`src/rtl/mem_port_arbiter_pkg.sv`:
```
// Shared definitions for the data-memory port arbiter: FSM encoding,
// owner identifiers and the legal memory-latency window.
package mem_port_arbiter_pkg;

  typedef enum logic [1:0] {
    ST_IDLE   = 2'd0,
    ST_ACCESS = 2'd1,
    ST_WAIT   = 2'd2,
    ST_DONE   = 2'd3
  } state_e;

  localparam logic OWN_CU = 1'b0;
  localparam logic OWN_LD = 1'b1;

  localparam int unsigned MEM_LAT_MIN = 1;
  localparam int unsigned MEM_LAT_MAX = 15;
  localparam int unsigned WAIT_CNT_W  = $clog2(MEM_LAT_MAX + 1);

endpackage

```
`src/rtl/mem_port_arbiter_rr_arb2.sv`:
```
// Two-input round-robin arbiter. The grant is combinational from the requests;
// last_grant only moves when the caller accepts a grant.
import mem_port_arbiter_pkg::*;

module rr_arb2 #(
  parameter int unsigned LD_FIRST_TIE = 0
) (
  input  logic       clk_i,
  input  logic       reset_i,
  input  logic [1:0] req_i,
  input  logic       en_i,
  output logic       valid_o,
  output logic       grant_o
);

  logic last_q;

  always_comb begin
    valid_o = |req_i;
    if (req_i[OWN_CU] && req_i[OWN_LD]) grant_o = ~last_q;
    else                                grant_o = req_i[OWN_LD] ? OWN_LD : OWN_CU;
  end

  // Reset value is the side that must lose the first tie.
  always_ff @(posedge clk_i) begin
    if (reset_i)                last_q <= (LD_FIRST_TIE != 0) ? OWN_CU : OWN_LD;
    else if (en_i && valid_o)   last_q <= grant_o;
  end

endmodule

```
`src/rtl/mem_port_arbiter.sv`:
```
// Shares the single data-memory port between the control unit and the program
// loader; sequences enable/write-enable, MDR load and the done handshakes.
import mem_port_arbiter_pkg::*;

module mem_port_arbiter #(
  parameter int unsigned MEM_LATENCY  = 2,
  parameter int unsigned LD_FIRST_TIE = 0
) (
  input  logic clk,
  input  logic reset,
  input  logic read,
  input  logic write,
  input  logic ld_req,
  input  logic ld_we,
  output logic cu_done,
  output logic ld_done,
  output logic mem_en,
  output logic mem_we,
  output logic addr_sel,
  output logic mdr_ld,
  output logic busy,
  output logic err
);

  localparam int unsigned LAT = (MEM_LATENCY < MEM_LAT_MIN) ? MEM_LAT_MIN :
                                (MEM_LATENCY > MEM_LAT_MAX) ? MEM_LAT_MAX : MEM_LATENCY;
  localparam logic [WAIT_CNT_W-1:0] WAIT_LOAD = WAIT_CNT_W'(LAT - 1);

  state_e                state_q;
  logic                  owner_q;
  logic                  we_q;
  logic [WAIT_CNT_W-1:0] wait_cnt_q;
  logic                  err_q;
  logic                  cu_done_q, ld_done_q, mem_en_q, mem_we_q;
  logic                  addr_sel_q, mdr_ld_q, busy_q;

  logic arb_valid, arb_grant, arb_en, op_we, finish;
  logic [1:0] arb_req;

  assign arb_req = {ld_req, read | write};
  assign arb_en  = (state_q == ST_IDLE);

  rr_arb2 #(.LD_FIRST_TIE(LD_FIRST_TIE)) u_arb (
    .clk_i   (clk),
    .reset_i (reset),
    .req_i   (arb_req),
    .en_i    (arb_en),
    .valid_o (arb_valid),
    .grant_o (arb_grant)
  );

  always_comb begin
    op_we  = (arb_grant == OWN_LD) ? ld_we : write;
    finish = ((state_q == ST_ACCESS) && (we_q || (LAT == 1))) ||
             ((state_q == ST_WAIT) && (wait_cnt_q == WAIT_CNT_W'(1)));
  end

  // Outputs are registered alongside the state, so each is set for the state being entered.
  always_ff @(posedge clk) begin
    if (reset) begin
      state_q    <= ST_IDLE;
      owner_q    <= OWN_CU;
      we_q       <= 1'b0;
      wait_cnt_q <= '0;
      err_q      <= 1'b0;
      cu_done_q  <= 1'b0;
      ld_done_q  <= 1'b0;
      mem_en_q   <= 1'b0;
      mem_we_q   <= 1'b0;
      addr_sel_q <= 1'b0;
      mdr_ld_q   <= 1'b0;
      busy_q     <= 1'b0;
    end else begin
      cu_done_q <= 1'b0;
      ld_done_q <= 1'b0;
      mdr_ld_q  <= 1'b0;
      if (finish) begin
        state_q   <= ST_DONE;
        mem_en_q  <= 1'b0;
        mem_we_q  <= 1'b0;
        cu_done_q <= (owner_q == OWN_CU);
        ld_done_q <= (owner_q == OWN_LD);
        mdr_ld_q  <= (owner_q == OWN_CU) && !we_q;
      end else begin
        unique case (state_q)
          ST_IDLE: begin
            if (arb_valid) begin
              state_q    <= ST_ACCESS;
              owner_q    <= arb_grant;
              we_q       <= op_we;
              mem_en_q   <= 1'b1;
              mem_we_q   <= op_we;
              addr_sel_q <= arb_grant;
              busy_q     <= 1'b1;
              if ((arb_grant == OWN_CU) && read && write) err_q <= 1'b1;
            end
          end
          ST_ACCESS: begin
            state_q    <= ST_WAIT;
            wait_cnt_q <= WAIT_LOAD;
            mem_we_q   <= 1'b0;
          end
          ST_WAIT: begin
            wait_cnt_q <= wait_cnt_q - WAIT_CNT_W'(1);
          end
          ST_DONE: begin
            state_q    <= ST_IDLE;
            busy_q     <= 1'b0;
            addr_sel_q <= 1'b0;
          end
        endcase
      end
    end
  end

  assign cu_done  = cu_done_q;
  assign ld_done  = ld_done_q;
  assign mem_en   = mem_en_q;
  assign mem_we   = mem_we_q;
  assign addr_sel = addr_sel_q;
  assign mdr_ld   = mdr_ld_q;
  assign busy     = busy_q;
  assign err      = err_q;

endmodule

```
`config.mk`:
```
export PLATFORM = ihp-sg13g2
export DESIGN_NAME = mem_port_arbiter
export DESIGN_NICKNAME = d
export VERILOG_FILES = /design/src/rtl/mem_port_arbiter_pkg.sv /design/src/rtl/mem_port_arbiter_rr_arb2.sv /design/src/rtl/mem_port_arbiter.sv
export SDC_FILE = /design/constraint.sdc
export NUM_CORES = 1
export LEC_CHECK = 0
export ABC_AREA = 1
export BUFFER_PORTS_ARGS = -buffer_cell sg13g2_buf_4
export CORE_AREA = 22 22 85 88
export CTS_BUF_LIST = sg13g2_buf_4 sg13g2_buf_8 sg13g2_buf_16
export DETAILED_ROUTE_END_ITERATION = 12
export DIE_AREA = 0 0 107 110
export PLACE_DENSITY_LB_ADDON = 0.08
export SLEW_MARGIN = 20
export SYNTH_ARGS = -nofsm -noshare
export SYNTH_HDL_FRONTEND = slang
export SYNTH_SLANG_ARGS = --single-unit
```
`constraint.sdc`:
```
create_clock -name clk -period 1.6 [get_ports clk]
set_clock_uncertainty 0.2 [all_clocks]
set_input_delay 0.16 -clock clk [delete_from_list [all_inputs] [get_ports clk]]
set_output_delay 0.16 -clock clk [all_outputs]
set_load 0.01 [all_outputs]
```
`ihp-sg13g2_excerpts/config.mk`:
```
# Some lines of ihp-sg13g2/config.mk
# A value set with ?= is a default, which the design's own settings replace.
export DONT_USE_CELLS += \
sg13g2_lgcp_1 \
sg13g2_sighold \
sg13g2_slgcp_1 \
sg13g2_dfrbp_2
export MIN_ROUTING_LAYER    ?= Metal2
export MAX_ROUTING_LAYER    ?= Metal5
```
`ihp-sg13g2_excerpts/tech.lef`:
```
# Some lines of ihp-sg13g2/lef/sg13g2_tech.lef
LAYER Metal2
  TYPE ROUTING ;
  DIRECTION VERTICAL ;
  PITCH 0.48 ;
  WIDTH 0.20 ;
END Metal2
LAYER Metal3
  TYPE ROUTING ;
  DIRECTION HORIZONTAL ;
  PITCH 0.42 ;
  WIDTH 0.20 ;
END Metal3
LAYER Metal4
  TYPE ROUTING ;
  DIRECTION VERTICAL ;
  PITCH 0.48 ;
  WIDTH 0.20 ;
END Metal4
LAYER Metal5
  TYPE ROUTING ;
  DIRECTION HORIZONTAL ;
  PITCH 0.42 ;
  WIDTH 0.20 ;
END Metal5
# Some lines of ihp-sg13g2/lef/sg13g2_stdcell.lef
SITE CoreSite
  CLASS CORE ;
  SIZE 0.48 BY 3.78 ;
END CoreSite
```
`ihp-sg13g2_excerpts/setRC.tcl`:
```
# Some lines of ihp-sg13g2/setRC.tcl
# Resistance in kohm and capacitance in pF, per um of wire. Final timing uses extracted values instead.
set_layer_rc -layer Metal2 -resistance 2.53519E-03 -capacitance 1.69121E-04
set_layer_rc -layer Metal3 -resistance 1.54329E-03 -capacitance 1.82832E-04
set_layer_rc -layer Metal4 -resistance 6.31424E-04 -capacitance 1.66454E-04
set_layer_rc -layer Metal5 -resistance 6.84051E-04 -capacitance 8.57431E-05
set_wire_rc -signal -resistance 2.07259E-03 -capacitance 1.73072E-04
set_wire_rc -clock -resistance 2.48603E-03 -capacitance 1.44812E-04
```
`ihp-sg13g2_excerpts/cells.lib`:
```
/* Parts of the Liberty data used for synthesis and timing (excerpt, values as in the source).
   Cells: for some kinds of gate, the type with the most instances after synthesis. It also covers
   part of the worst setup path after synthesis. Some of that path's arcs have their delay table,
   with only the index points near the path's slews and loads. Further tables are examples, with
   their first few index points only. Other cells, attributes and tables are omitted. */
/* ihp-sg13g2/lib/sg13g2_stdcell_typ_1p20V_25C.lib */
library (sg13g2_stdcell_typ_1p20V_25C) {
  delay_model : table_lookup;
  capacitive_load_unit (1,pf);
  leakage_power_unit : "1pW";
  time_unit : "1ns";
  voltage_unit : "1V";
  nom_temperature : 25;
  nom_voltage : 1.2;
  operating_conditions (sg13g2_stdcell_typ_1p20V_25C) {
    process : 1;
    temperature : 25;
    voltage : 1.2;
  }
  lu_table_template (TIMING_DELAY_7x7ds1) {
    variable_1 : input_net_transition;
    variable_2 : total_output_net_capacitance;
  }
  power_lut_template (passive_POWER_7x1ds1) {
    variable_1 : input_transition_time;
  }
  cell (sg13g2_a21oi_1) {
    area : 9.072;
    cell_leakage_power : 114.477;
    pin (Y) {
      direction : "output";
      function : "!((A1*A2)+B1)";
      timing () {
        related_pin : "A2";
        timing_sense : negative_unate;
        timing_type : combinational;
        cell_rise (TIMING_DELAY_7x7ds1) {
          index_1 ("0.0186, 0.0966, 0.174");
          index_2 ("0.001, 0.0234");
          values ( \
            "0.0549455, 0.186451", \
            "0.0831245, 0.219637", \
            "0.100136, 0.247476" \
          );
        }
      }
    }
    pin (A1) {
      direction : "input";
      capacitance : 0.00301392;
      rise_capacitance : 0.00298592;
      fall_capacitance : 0.00304192;
    }
    pin (A2) {
      direction : "input";
      capacitance : 0.00304949;
      rise_capacitance : 0.00309582;
      fall_capacitance : 0.00300316;
    }
    pin (B1) {
      direction : "input";
      capacitance : 0.00287829;
      rise_capacitance : 0.0029488;
      fall_capacitance : 0.00280779;
    }
  }
  cell (sg13g2_dfrbpq_1) {
    area : 48.9888;
    cell_leakage_power : 510.516;
    pin (Q) {
      direction : "output";
      function : "IQ";
      timing () {
        related_pin : "CLK";
        timing_sense : non_unate;
        timing_type : rising_edge;
        cell_rise (TIMING_DELAY_7x7ds1) {
          index_1 ("0.0186, 0.0966");
          index_2 ("0.001, 0.0234");
          values ( \
            "0.156312, 0.221556", \
            "0.193883, 0.259702" \
          );
        }
      }
    }
    pin (CLK) {
      direction : "input";
      capacitance : 0.00276968;
      rise_capacitance : 0.00296935;
      fall_capacitance : 0.00253673;
      internal_power () {
        rise_power (passive_POWER_7x1ds1) {
          index_1 ("0.0186, 0.0966");
          values ( \
            "0.0110468, 0.0106605" \
          );
        }
      }
    }
    pin (D) {
      direction : "input";
      capacitance : 0.00141962;
      rise_capacitance : 0.00140953;
      fall_capacitance : 0.00142972;
    }
    pin (RESET_B) {
      direction : "input";
      capacitance : 0.00508666;
      rise_capacitance : 0.00509659;
      fall_capacitance : 0.00507838;
    }
    ff (IQ,IQN) {
      clear : "RESET_B'";
      clocked_on : "CLK";
      next_state : "D";
    }
  }
  cell (sg13g2_inv_1) {
    area : 5.4432;
    cell_leakage_power : 63.0032;
    pin (Y) {
      direction : "output";
      function : "!(A)";
    }
    pin (A) {
      direction : "input";
      capacitance : 0.00286745;
      rise_capacitance : 0.0029192;
      fall_capacitance : 0.00281571;
    }
  }
  cell (sg13g2_inv_2) {
    area : 7.2576;
    pin (Y) {
      direction : "output";
      function : "!(A)";
      timing () {
        related_pin : "A";
        timing_sense : negative_unate;
        timing_type : combinational;
        cell_fall (TIMING_DELAY_7x7ds1) {
          index_1 ("0.0186, 0.0966");
          index_2 ("0.001, 0.0468");
          values ( \
            "0.0173028, 0.0716669", \
            "0.0342181, 0.117249" \
          );
        }
      }
    }
    pin (A) {
      direction : "input";
      capacitance : 0.00567488;
      rise_capacitance : 0.0057764;
      fall_capacitance : 0.00557335;
    }
  }
  cell (sg13g2_nand2_1) {
    area : 7.2576;
    cell_leakage_power : 81.2456;
    pin (Y) {
      direction : "output";
      function : "!(A*B)";
    }
    pin (A) {
      direction : "input";
      capacitance : 0.00288593;
      rise_capacitance : 0.00292764;
      fall_capacitance : 0.00284422;
    }
    pin (B) {
      direction : "input";
      capacitance : 0.00297812;
      rise_capacitance : 0.00309603;
      fall_capacitance : 0.0028602;
    }
  }
  cell (sg13g2_nor2_2) {
    area : 10.8864;
    pin (Y) {
      direction : "output";
      function : "!(A+B)";
      timing () {
        related_pin : "B";
        timing_sense : negative_unate;
        timing_type : combinational;
        cell_rise (TIMING_DELAY_7x7ds1) {
          index_1 ("0.0186, 0.0966");
          index_2 ("0.001, 0.0234");
          values ( \
            "0.0310609, 0.0993172", \
            "0.0515849, 0.133242" \
          );
        }
      }
    }
    pin (A) {
      direction : "input";
      capacitance : 0.00580332;
      rise_capacitance : 0.0057576;
      fall_capacitance : 0.00584904;
    }
    pin (B) {
      direction : "input";
      capacitance : 0.00560432;
      rise_capacitance : 0.00575112;
      fall_capacitance : 0.00545751;
    }
  }
}
```
**Use of the excerpt's cells after synthesis**

Instances and area:

| library cell | count | area of all instances (um^2) |
|---|---|---|
| nand2_1 | 23 | 166.9 |
| dfrbpq_1 | 17 | 832.8 |
| a21oi_1 | 13 | 117.9 |
| inv_1 | 10 | 54.4 |
| nor2_2 | 3 | 32.7 |
| inv_2 | 3 | 21.8 |
| types not in the excerpt (12) | 27 | 264.9 |
| all cells | 96 | 1,491.4 |

**Worst setup path after synthesis, arc by arc**

Ideal clock, no wire load.

- Path kind: reg-to-reg
- Clock arrival at the launching flip-flop: 0.0000 ns

Arc by arc:

| library cell | arc | transitions | slew at the input (ns) | fanout | load capacitance (pF) | arc delay (ns) | arrival at the output (ns) |
|---|---|---|---|---|---|---|---|
| dfrbpq_1 | CLK->Q | rise->rise | 0.0000 | 4 | 0.0206 | 0.2044 | 0.2044 |
| inv_4 | A->Y | rise->fall | 0.0925 | 2 | 0.0083 | 0.0378 | 0.2422 |
| nor2_2 | B->Y | fall->rise | 0.0250 | 2 | 0.0089 | 0.0572 | 0.2993 |
| inv_2 | A->Y | rise->fall | 0.0572 | 2 | 0.0060 | 0.0332 | 0.3325 |
| o21ai_1 | A2->Y | fall->rise | 0.0221 | 6 | 0.0172 | 0.1738 | 0.5063 |
| nand3_1 | A->Y | rise->fall | 0.2024 | 1 | 0.0030 | 0.1052 | 0.6116 |
| a21oi_1 | A2->Y | fall->rise | 0.0805 | 1 | 0.0014 | 0.0798 | 0.6913 |

- Arrival: 0.6913 ns
- Required time: 1.2739 ns
- Path slack: 0.5825 ns

==> out/qor.yml <==
cells_and_area:
  drive_gt1_share_pct: 18.38
  top_regs: "wait_cnt_q x4, state_q x2"
  multi_input_area_sq_um: 557.0
  regMostFlops: "wait_cnt_q"
  fill_cells: 264
  syn2layout_area_growth_pct: 29.68
  largest_register_ffs: 4
  layout_common_cells: "nand2_1 (23), buf_4 (18), dfrbpq_1 (17), tiehi (17)"
  layout.nets: 141
  fin_area_sq_um: 1934
  diodes: 0
  area.sequential_sq_um: 832.8
  layout_commonest_cell: "nand2_1"
power:
  power.density_nw_per_um2: 543.8
  power_leakage_nw: 135.6
  vdd_drop_max_uv: 2431
floorplan:
  ioPinCount: 14
  die_area_sq_um: 11770
  initial_core_util_pct: 36.91
  taps: 0
  core.rowCount: 17
  core-area_sq_um: 4041
  die_w_microns: 107
  fp.dieH_microns: 110
timing:
  fmax_mhz: 672.3
  fin_crit_sh_pct: 92.96
  slew_viol_final: 0
  drv_fanout: 0
  setup_tns_ns: 0
  hold_viol: 0
  worst_slew_pin_slew_ns: 0.2952
  fin_crit_ns: 1.487
  grt_setup_unrepaired: "no"
  relSlewSlack_pct: 88.23
  setup_violations: 0
drt:
  metal2Wirelength_microns: 1318
  vias: 642
  wl_metal4_microns: 28
  drtIter0Drc: 25
  dr.pass1.iters: 4
  wl_per_cell_microns: 17.68
  postRouteWirelength_microns: 2404
  ant_nets: 0
  viasPerCell: 4.721
  drc: 0
  wl_metal3_microns: 1057
critical_path:
  crit_path_end_kind: "flop"
  cp.required_ns: 1.46
  cp.arrival_ns: 1.35
  cp_max_fo: 3
  worstSetupPathType: "in -> reg"
  cp-start-kind: "primary input"
clocking:
  cts_tree: "done"
  cts-root-buf: "buf_4"
  postCtsSetupRepairBufs: 0
  htree_num_levels: 2
  path_clk_slew_ns: 0.04
  cts_num_sinks: 17
  clockBufferDepth: 2
  numCtsBuffers: 5
  clock_latency_ns: 0.18
yosys:
  syn_inst: 96
  syn-mean-instance-area_sq_um: 15.54
  synth_cell_type_count: 18
  yosysSeqAreaShare_pct: 55.84
  ys_ff_latch: 17
  yosysWarnings: 1
  synth_area_sq_um: 1491
global_routing:
  grt_first_pass_wirelength_microns: 4118
  overflow: 0
  track_usage_pct: 3.352
  antenna_found_initial: 0
  grt_pass1_vias: 668
  grt_max_degree: 8
worst_hold_path:
  hp-class: "in -> reg"
placed_design:
  io_buffers: 13
  dpl_cell_area_sq_um: 1796
  place_congestion: 0.4888
  dp_hpwl_microns: 1882
flow_run:
  max_cap_viol_count: 0
status:
  status: "finished, final reports clean"
path summary, 6_finish.rpt:
check             start  endpoint  slack [ns]  depth (start not counted)
min reg2reg     owner_q    mdr_ld        0.09                          1
max reg2reg  state_q[0]       err        0.35                          4
max                read       err        0.11                          9
min              ld_req   owner_q        0.02                          3
power breakdown:
part / total [mW] / internal [mW] / switching (mW)
registers: 0.667 / 0.640 / 0.0265
logic: 0.163 / 0.0742 / 0.0886
clock network: 0.222 / 0.120 / 0.102
synthesized netlist by cell type (all sizes together):
library cell  count  share of area [%]
nand4             2                1.5
nand3            12                7.3
tiehi             1               0.49
buf               1               0.49
nor2              5                3.2
nor3              1               0.61
dfrbpq           17                 56
inv              14                5.8
nor2b             1               0.61
xnor2             2                1.9
and3              2                1.7
o21ai             1               0.61
nand2            23                 11
nand3b            1               0.85
a21oi            13                7.9
final cells by class:
type	instances	share of cell area, %
inverters	14	4.503
tie cells	17	6.379
clock buffers	5	3.752
repair buffers	17	12.66
flip-flops and latches	17	43.06
clock inverters	3	0.8443
multi-input cells	63	28.80
logic make-up (layout without fill, tap and decap cells):
logic type	after synthesis	count (layout)	share of synthesized area, %
other cells	1	17	0.4866
buf+inv	15	39	6.326
xor+xnor	2	2	1.946
compound gates	14	14	8.516
simple gates	47	47	26.89
flops	17	17	55.84
worst max-delay path, cell delays in order:
cell	delay, ns
dlygate4sd3_1	0.35
buf_4	0.09
inv_1	0.03
nand2_1	0.04
nand2_1	0.09
nand2_1	0.07
nand4_1	0.08
dlygate4sd3_1	0.40
a21oi_1	0.06
metrics by stage:
stage / hold WS, ns / utilization, % / instances / total power [mW] / setup WS, ns
global route: 0.01328 / 47.87 / 136 / 1.108 / 0.04951
global placement: 0.07951 / 44.45 / 125 / 0.8319 / 0.4345
detailed placement: 0.08307 / 44.45 / 125 / 0.8342 / 0.4242
floorplan: 0.05501 / - / 112 / 0.7758 / 0.5825
CTS: 0.01059 / 47.87 / 136 / 1.065 / 0.1140
finish: 0.01539 / 47.87 / 136 / 1.052 / 0.1126
routing by layer:
| layer | global-route usage [%] | vias up | share of wire (%) |
|---|---|---|---|
| Metal1 | - | 386 | - |
| Metal4 | 0 | 0 | 1.2 |
| Metal3 | 5.191 | 2 | 44 |
| Metal2 | 8.578 | 254 | 55 |
| Metal5 | 0 | - | 0 |
what timing repair did:
action,4_1_cts,5_1_grt
endpoints found under the hold margin,5,0
hold buffers,3,0
endpoints found under the setup margin,0,0
resized for setup,0,0
Power figures use the tool's default switching activity.
